===== config.mk =====
export PLATFORM = ihp-sg13g2
export DESIGN_NAME = performance_ch_avg_collector
export DESIGN_NICKNAME = d
export VERILOG_FILES = /design/src/rtl/performance_ch_avg_collector.sv
export SDC_FILE = /design/constraint.sdc
export NUM_CORES = 1
export LEC_CHECK = 0
export BUFFER_PORTS_ARGS = -buffer_cell sg13g2_buf_4
export CAP_MARGIN = 5
export CORE_MARGIN = 30
export CORE_UTILIZATION = 45
export CTS_BUF_LIST = sg13g2_buf_4
export CTS_CLUSTER_SIZE = 5
export DETAILED_ROUTE_END_ITERATION = 8
export PLACE_DENSITY = 0.69
export SYNTH_ARGS = -nofsm -noshare
export SYNTH_HDL_FRONTEND = slang
export SYNTH_SLANG_ARGS = --single-unit

===== constraint.sdc =====
create_clock -name i_bus_clk -period 4.25 [get_ports i_bus_clk]
set_input_delay 0.2125 -clock i_bus_clk [delete_from_list [all_inputs] [get_ports i_bus_clk]]
set_output_delay 0.2125 -clock i_bus_clk [all_outputs]
set_load 0.1 [all_outputs]

===== src/rtl/performance_ch_avg_collector.sv =====
// Average-latency collector for one channel: serves the prog/read/erase counters in turn,
// divides each latency sum by its request count and acknowledges the counter with a pulse.
module performance_ch_avg_collector #(
    parameter int unsigned CNT_WD       = 32,
    parameter int unsigned PROG_REQ_WD  = 10,
    parameter int unsigned READ_REQ_WD  = 12,
    parameter int unsigned ERASE_REQ_WD = 10
) (
    input  logic                    i_bus_clk,
    input  logic                    i_bus_rst,
    input  logic                    i_prog_ready,
    input  logic [CNT_WD-1:0]       i_prog_cnt,
    input  logic [PROG_REQ_WD-1:0]  i_prog_req_cnt,
    output logic                    o_prog_cp_cmplt,
    input  logic                    i_read_ready,
    input  logic [CNT_WD-1:0]       i_read_cnt,
    input  logic [READ_REQ_WD-1:0]  i_read_req_cnt,
    output logic                    o_read_cp_cmplt,
    input  logic                    i_erase_ready,
    input  logic [CNT_WD-1:0]       i_erase_cnt,
    input  logic [ERASE_REQ_WD-1:0] i_erase_req_cnt,
    output logic                    o_erase_cp_cmplt,
    output logic [CNT_WD-1:0]       o_prog_avg,
    output logic [CNT_WD-1:0]       o_read_avg,
    output logic [CNT_WD-1:0]       o_erase_avg,
    output logic [2:0]              o_valid,
    input  logic [2:0]              i_clr,
    output logic                    o_busy
);

    localparam int unsigned DIV_CW = $clog2(CNT_WD);
    localparam logic [DIV_CW-1:0] DIV_LAST = DIV_CW'(CNT_WD - 1);

    typedef enum logic [2:0] {ST_IDLE, ST_LATCH, ST_DIV, ST_STORE, ST_ACK} state_t;

    state_t              state_q, state_d;
    logic [1:0]          grant_q, grant_d, last_q, last_d;
    logic [2:0]          lock_q, lock_d, valid_q, valid_d, cp_q, cp_d;
    logic [CNT_WD:0]     rem_q, rem_d;
    logic [CNT_WD-1:0]   quo_q, quo_d, dvsr_q, dvsr_d;
    logic [DIV_CW-1:0]   div_cnt_q, div_cnt_d;
    logic [CNT_WD-1:0]   prog_avg_q, prog_avg_d, read_avg_q, read_avg_d, erase_avg_q, erase_avg_d;
    logic                busy_q, busy_d;

    logic [2:0]          ready_c, elig_c;
    logic [CNT_WD-1:0]   sel_sum_c, sel_req_c, result_c;
    logic [CNT_WD:0]     rem_sh_c;

    // Round-robin pick: search starts at the source after the last served one.
    function automatic logic [1:0] rr_pick(input logic [2:0] elig, input logic [1:0] last);
        logic [1:0] p0, p1, p2;
        case (last)
            2'd0:    begin p0 = 2'd1; p1 = 2'd2; p2 = 2'd0; end
            2'd1:    begin p0 = 2'd2; p1 = 2'd0; p2 = 2'd1; end
            default: begin p0 = 2'd0; p1 = 2'd1; p2 = 2'd2; end
        endcase
        if (elig[p0])      return p0;
        else if (elig[p1]) return p1;
        else               return p2;
    endfunction

    assign ready_c = {i_erase_ready, i_read_ready, i_prog_ready};
    assign elig_c  = ready_c & ~lock_q;

    always_comb begin
        sel_sum_c = i_erase_cnt;
        sel_req_c = CNT_WD'(i_erase_req_cnt);
        case (grant_q)
            2'd0: begin sel_sum_c = i_prog_cnt; sel_req_c = CNT_WD'(i_prog_req_cnt); end
            2'd1: begin sel_sum_c = i_read_cnt; sel_req_c = CNT_WD'(i_read_req_cnt); end
            default: ;
        endcase
    end

    always_ff @(posedge i_bus_clk or posedge i_bus_rst) begin
        if (i_bus_rst) begin
            state_q     <= ST_IDLE;
            grant_q     <= 2'd0;
            last_q      <= 2'd2;
            lock_q      <= '0;
            valid_q     <= '0;
            cp_q        <= '0;
            rem_q       <= '0;
            quo_q       <= '0;
            dvsr_q      <= '0;
            div_cnt_q   <= '0;
            prog_avg_q  <= '0;
            read_avg_q  <= '0;
            erase_avg_q <= '0;
            busy_q      <= 1'b0;
        end else begin
            state_q     <= state_d;
            grant_q     <= grant_d;
            last_q      <= last_d;
            lock_q      <= lock_d;
            valid_q     <= valid_d;
            cp_q        <= cp_d;
            rem_q       <= rem_d;
            quo_q       <= quo_d;
            dvsr_q      <= dvsr_d;
            div_cnt_q   <= div_cnt_d;
            prog_avg_q  <= prog_avg_d;
            read_avg_q  <= read_avg_d;
            erase_avg_q <= erase_avg_d;
            busy_q      <= busy_d;
        end
    end

    always_comb begin
        state_d = state_q;
        case (state_q)
            ST_IDLE:  if (|elig_c) state_d = ST_LATCH;
            ST_LATCH: state_d = (sel_req_c == '0) ? ST_STORE : ST_DIV;
            ST_DIV:   if (div_cnt_q == DIV_LAST) state_d = ST_STORE;
            ST_STORE: state_d = ST_ACK;
            ST_ACK:   state_d = ST_IDLE;
            default:  state_d = ST_IDLE;
        endcase
    end

    always_comb begin
        grant_d     = grant_q;
        last_d      = last_q;
        lock_d      = lock_q & ready_c;
        valid_d     = valid_q & ~i_clr;
        cp_d        = '0;
        rem_d       = rem_q;
        quo_d       = quo_q;
        dvsr_d      = dvsr_q;
        div_cnt_d   = div_cnt_q;
        prog_avg_d  = prog_avg_q;
        read_avg_d  = read_avg_q;
        erase_avg_d = erase_avg_q;
        busy_d      = (state_d != ST_IDLE);
        rem_sh_c    = {rem_q[CNT_WD-1:0], quo_q[CNT_WD-1]};
        result_c    = (dvsr_q == '0) ? '0 : quo_q;
        case (state_q)
            ST_IDLE: begin
                if (|elig_c) begin
                    grant_d = rr_pick(elig_c, last_q);
                    last_d  = rr_pick(elig_c, last_q);
                end
            end
            ST_LATCH: begin
                rem_d     = '0;
                quo_d     = sel_sum_c;
                dvsr_d    = sel_req_c;
                div_cnt_d = '0;
            end
            // One restoring step: the dividend shifts out of quo as quotient bits shift in.
            ST_DIV: begin
                div_cnt_d = div_cnt_q + DIV_CW'(1);
                if (rem_sh_c >= {1'b0, dvsr_q}) begin
                    rem_d = rem_sh_c - {1'b0, dvsr_q};
                    quo_d = {quo_q[CNT_WD-2:0], 1'b1};
                end else begin
                    rem_d = rem_sh_c;
                    quo_d = {quo_q[CNT_WD-2:0], 1'b0};
                end
            end
            ST_STORE: begin
                case (grant_q)
                    2'd0:    prog_avg_d  = result_c;
                    2'd1:    read_avg_d  = result_c;
                    default: erase_avg_d = result_c;
                endcase
                valid_d = valid_d | 3'(3'b001 << grant_q);
                cp_d    = 3'(3'b001 << grant_q);
            end
            // Lockout holds until the counter's registered ready is seen low.
            ST_ACK: lock_d = lock_d | 3'(3'b001 << grant_q);
            default: ;
        endcase
    end

    assign o_prog_cp_cmplt  = cp_q[0];
    assign o_read_cp_cmplt  = cp_q[1];
    assign o_erase_cp_cmplt = cp_q[2];
    assign o_prog_avg       = prog_avg_q;
    assign o_read_avg       = read_avg_q;
    assign o_erase_avg      = erase_avg_q;
    assign o_valid          = valid_q;
    assign o_busy           = busy_q;

endmodule


==> reports/metrics.csv, run 1 <==
metric,value,unit
dpl.hpwl,33620,um
fin_hold_ws,0.08364,ns
required,4.53,ns
gp_congestion,0.5833,
diodes,0,
critical_path_class,reg -> reg,
place_ws,2.188,ns
worst_setup_path_start_kind,register,
hold_path.class,in -> reg,
drt-initial-drc-count,399,
die_h,259.3,um
grt_remaining_overflow,0,
utilization,0.5709,
fanout_violations,1,
synth_cell_type_count,37,
syn_area,17880,um^2
p_leak,1207,nW
cp-startpoint,rem_q[17],
layout.nets,1432,
status,"finished, violations left",
grt_max_degree,17,
drv_cap,0,
clockBufferDepth,3,
core,39060,um^2
fmax,0.4708,GHz
slew_violations,0,
tns,0,ns
crit_end,rem_q[18],
insertion_delay,0.40,ns
fp.dieW,259.3,um
numCtsBuffers,49,
antenna_found_initial,0,
drt_wl_total,41030,um
hold_start,i_erase_cnt[8],
layout_setup_ws,2.126,ns
synth-seq-area-share,0.5288,
start_util,0.4578,
power_density,428.2,nW/um^2
synth_nets,1100,
r2r_cells,10,
fin_crit_sh,0.4997,
rr_endpoint,rem_q[18],
cts_sinks,193,
power,9.550,mW
crit_path_max_fanout,7,
tightest_slew,0.8434,ns
synth_top_area_frac,0.5288,
grt_pass1_wl,61360,um
pin_count,239,
peakVddDrop,5.313,mV
viasPerCell,6.033,
rrSetupSlack,2.13,ns
fill_cells,2062,
core.rowCount,52,
setup_violations,0,
critPathCaptureType,register,
synth_largest_area_cell,dfrbpq_1,
place.port_buffers,238,
path_clk_slew,0.05,ns
grt_usage,0.07892,
dr.pass1.iters,6,
hold_viol,0,
fin_worst_skew,0.01609,ns
drc,0,
yosysWarnings,1,
htree_levels,5,
drive_gt1_frac,0.2324,
grt_pass1_vias,8248,
min_period,2.124,ns
rsz0062_at_grt,false,
drtAntennaViolNets,0,
dieArea,67250,um^2
synth.avg_cell_area,18.55,um^2
synthTopCellsByArea,"dfrbpq_1 53%, mux2_1 14%, o21ai_1 6.3%, nand2b_1 4.1%, a21oi_1 2.8%",
wl_per_cell,31.68,um
cp_data_arrival_time,2.40,ns
cts_root_buf,buf_4,
vias,7813,
ys_ff_latch,193,
syn_to_final_growth,24.72,%
syn_inst,964,
r2r_start,rem_q[17],
nWellTaps,0,
violations,fanout limit,
cts_tree,done,
cts_resized,0,
synth_ff_type,dfrbpq_1,
slew_headroom,0.6636,
-- worst max-delay path, cell delays in order (launching register included) --
cell and delay [ns]:
dfrbpq_1 0.23, or4_1 0.32, or4_1 0.26, nor3_2 0.17, nand4_1 0.14, a22oi_1 0.15, nor2_2 0.07, nand2_1 0.15
buf_1 0.21, buf_1 0.20, o21ai_1 0.10
-- sequential cells by signal, summed over array words and instances, names as in the netlist, 2 cells and up --
signal,cells
cp_q,3
div_cnt_q,5
dvsr_q,12
grant_q,2
lock_q,3
o_erase_avg,32
o_prog_avg,32
o_read_avg,32
o_valid,3
quo_q,32
rem_q,32
state_q,3
-- through the flow --
stage / std cells / area, um^2
6_report: 1295 / 22300
5_1_grt: 1295 / 22300
4_1_cts: 1293 / 22270
3_5_place_dp: 1237 / 21450
3_3_place_gp: 1237 / 21450
2_1_floorplan: 964 / 17880
-- kinds of logic (layout without fill, tap and decap cells) --
logic type	after synthesis	count (layout)	synth area share
AND/OR/NAND/NOR	312	312	0.1564
AO/OA/AOI/OAI	200	200	0.1059
flip-flops	193	193	0.5288
multiplexers	138	138	0.1400
buffers and inverters	87	418	0.04130
XOR/XNOR	34	34	0.02760
-- synthesized netlist by cell type, types with 2 or more instances --
cell      number
nor2b_1       25
or2_1          7
nor2_2         2
a22oi_1        5
buf_2          2
buf_1         55
inv_1         18
and3_1         2
a221oi_1       6
buf_4          3
a21oi_2        3
mux2_1       138
a21oi_1       55
xor2_1         7
nand2b_1      80
nand2_1       68
o21ai_1      125
and2_1        38
nor2_1        22
buf_8          7
a21o_1         6
inv_2          2
or4_1          5
xnor2_1       27
nand4_1        3
or3_1          2
nor4_1        12
nor3_1        17
nand3b_1       6
nand3_1       17
dfrbpq_1     193
-- where the power goes --
group	internal (mW)	total, mW	switching, mW
Clock	0.423	0.848	0.425
Combinational	1.66	4.71	3.05
Sequential	3.60	3.99	0.387
-- metal layers --
metal,vias to the layer above,GRT usage,wire [um]
Metal1,4127,-,-
Metal2,3585,0.1913,21550
Metal3,101,0.1287,18700
Metal4,0,0.002266,786
Metal5,-,0,0
-- cell type report --
type | instances | area [um^2] | share of cell area
Timing Repair Buffer | 348 | 4329 | 0.1941
Sequential cell | 193 | 9455 | 0.4240
Multi-Input combinational cell | 684 | 7688 | 0.3447
Clock buffer | 49 | 711.2 | 0.03189
Clock inverter | 1 | 5.443 | 0.0002441
Inverter | 20 | 112.5 | 0.005044
-- what timing repair did --
| action | in CTS | in global routing |
|---|---|---|
| setup buffers | 0 | 0 |
| hold buffers | 6 | 2 |
| hold endpoints to repair | 6 | 2 |
-- cell usage in the layout, fill, tap and decap left out, drive strengths merged, types with 5 or more instances in the layout --
cell         synthesis  layout
a21o                 6       6
a21oi               58      58
a221oi               6       6
a22oi                5       5
and2                38      38
buf                 67     389
dfrbpq             193     193
dlygate4sd3          0       8
inv                 20      21
mux2               138     138
nand2               68      68
nand2b              81      81
nand3               17      17
nand3b               6       6
nor2                24      24
nor2b               25      25
nor3                18      18
nor4                12      12
o21ai              125     125
or2                  8       8
or4                  6       6
xnor2               27      27
xor2                 7       7
-- how the worst min path moves through the flow --
stage,to,slack (ns),depth (start not counted)
final,quo_q[8],0.08,4
after global routing,quo_q[23],0.03,4
after CTS,o_valid[1],0.004,3
after detailed placement,rem_q[3],0.28,2
after global placement,rem_q[3],0.28,2
after floorplan,rem_q[3],0.26,2
Note: power is estimated with default switching activity, not from simulation.
==> run 2, diff against run 1 <==
Settings changed: PLACE_DENSITY 0.69 to 0.72.
Clock period 4.25 ns to 1.7 ns, I/O delays scaled along.
==> run 2 against run 1 <==
The run still ends with fanout limit unresolved; via count rose by 6.1%; first-iteration DRC count shrank 3.8%; register-to-register slack lost 2.1 ns; design area rose by 6.0%; final cell count rose by 7.9%; global-route usage up 0.23 points; non-clock buffer count rose by 102; sequential cell count is the same; clock-buffer cell count unchanged; critical path depth grew 1; critical endpoint is now rem_q[11]; largest cell class unchanged; highest routed layer is now Metal5.
==> reports/metrics.csv, run 2 (same netlist as run 1, synthesis figures left out) <==
metric,value,unit,change
status,"finished, violations left",,
violations,fanout limit,,
drt-initial-drc-count,384,,-3.8%
fmax,0.5939,GHz,+26%
worst_setup_path_start_kind,register,,
clockBufferDepth,3,,unchanged
cts_tree,done,,
antenna_found_initial,0,,unchanged
numCtsBuffers,49,,unchanged
path_clk_slew,0.05,ns,about the same
pin_count,239,,unchanged
hold_path.class,in -> reg,,
core.rowCount,52,,unchanged
crit_end,rem_q[11],,
tightest_slew,0.3400,ns,-0.5034 ns
cts_sinks,193,,unchanged
fill_cells,1966,,-4.7%
rsz0062_at_grt,true,,
critPathCaptureType,register,,
vias,8286,,+6.1%
slew_headroom,0.8644,,+0.2008
dr.pass1.iters,4,,-2
min_period,1.684,ns,-0.4402 ns
p_leak,1155,nW,-4.3%
die_h,259.3,um,unchanged
layout.nets,1534,,+7.1%
grt_remaining_overflow,0,,unchanged
wl_per_cell,30.57,um,-3.5%
htree_levels,5,,unchanged
nWellTaps,0,,unchanged
slew_violations,0,,unchanged
drc,0,,unchanged
drive_gt1_frac,0.2591,,+0.02669
drt_wl_total,42710,um,+4.1%
fin_worst_skew,0.009876,ns,-0.006215 ns
dpl.hpwl,33850,um,+0.68%
cts_root_buf,buf_4,,
grt_usage,0.08126,,+0.002343
grt_max_degree,17,,unchanged
critical_path_class,reg -> reg,,
r2r_start,quo_q[31],,
grt_pass1_vias,8597,,+4.2%
setup_violations,0,,unchanged
viasPerCell,5.931,,-1.7%
design_area,23650,um^2,+6.0%
r2r_cells,11,,+1
dieArea,67250,um^2,unchanged
power,24.51,mW,+160%
layout_commonest_cell,buf_4,,
syn_to_final_growth,32.25,%,
peakVddDrop,13.85,mV,+160%
tns,0,ns,unchanged
utilization,0.6054,,+0.03447
drv_cap,0,,unchanged
fanout_violations,1,,unchanged
drtAntennaViolNets,0,,unchanged
power_density,1036,nW/um^2,+140%
grt_pass1_wl,63580,um,+3.6%
place.port_buffers,238,,unchanged
crit_path_max_fanout,4,,-3
placed_area,21860,um^2,+1.9%
insertion_delay,0.39,ns,about the same
rr_endpoint,rem_q[11],,
fp.dieW,259.3,um,unchanged
cp-startpoint,quo_q[31],,
fin_crit_sh,0.9904,,+0.4907
final_cell_mix,"296 x buf_4, 186 x dfrbpq_1, 138 x mux2_1",,
cp_data_arrival_time,1.96,ns,-0.44 ns
gp_congestion,0.5923,,+1.5%
rrSetupSlack,0.02,ns,-2.11 ns
start_util,0.4578,,unchanged
core,39060,um^2,unchanged
required,1.98,ns,-2.55 ns
diodes,0,,unchanged
hold_viol,0,,unchanged
-- run 2: cell types whose count changed in the layout (fill, tap and decap cells not counted), moves of 7 or more --
cell | before | now
dlygate4sd3_1 | 8 | 50
dfrbpq_1 | 193 | 186
dfrbpq_2 | 0 | 7
buf_2 | 2 | 32
buf_4 | 287 | 296
buf_1 | 100 | 120
-- run 2: worst min path at each step --
stage | from | end | slack, ns | depth (start not counted)
3_3_place_gp | i_read_req_cnt[11] | dvsr_q[11] | 0.26 | 3
4_1_cts | i_prog_cnt[13] | quo_q[13] | 0.009 | 4
2_1_floorplan | i_read_req_cnt[10] | dvsr_q[10] | 0.18 | 2
6_report | i_erase_cnt[0] | quo_q[0] | 0.03 | 5
3_5_place_dp | i_read_req_cnt[11] | dvsr_q[11] | 0.26 | 3
5_1_grt | i_read_req_cnt[4] | dvsr_q[4] | 0.006 | 4
-- run 2: routing by layer --
layer,vias to the layer above,wire length [um],share of wire,global-route usage
Metal5,-,38,0.00089,0
Metal4,2,857,0.020,0.0001259
Metal3,140,18520,0.43,0.1278
Metal2,3798,23300,0.55,0.2051
Metal1,4346,-,-,-
-- run 2: power breakdown --
part	total, mW	internal [mW]	switching [mW]
sequential	9.95	9.02	0.923
clock	2.09	1.06	1.04
combinational	12.5	4.57	7.90
total	24.5	14.6	9.86
-- run 2: stage by stage --
stage	worst slack, ns	hold slack, ns	instances
after floorplan	0.03173	0.1838	964
after global placement	0.02207	0.2574	1279
after detailed placement	-0.05702	0.2580	1279
after CTS	-0.006795	0.008937	1381
after global routing	-0.1020	0.006338	1397
final	0.01634	0.02517	1397
-- run 2: timing repair --
item	CTS	global route
resized for setup	2	28
endpoints found under the hold margin	45	4
hold buffers	44	6
setup buffers	8	10
endpoints found under the setup margin	14	33
pin swaps	6	18
-- run 2: worst max-delay path: stages (launching register included) --
cell	delay [ns]
dfrbpq_1	0.18
nand2b_2	0.11
a21oi_2	0.10
a221oi_1	0.12
or4_1	0.28
buf_1	0.10
buf_1	0.07
and2_1	0.07
a221oi_1	0.14
nand4_1	0.19
mux2_1	0.17
o21ai_1	0.04
-- run 2: final cells by class --
type / instances / area (um^2) / share of cell area
flip-flops and latches: 193 / 9468 / 0.4004
repair buffers: 450 / 5587 / 0.2362
clock buffers: 49 / 711.2 / 0.03008
inverters: 20 / 117.9 / 0.004987
clock inverters: 1 / 5.443 / 0.0002302
multi-input cells: 684 / 7758 / 0.3281
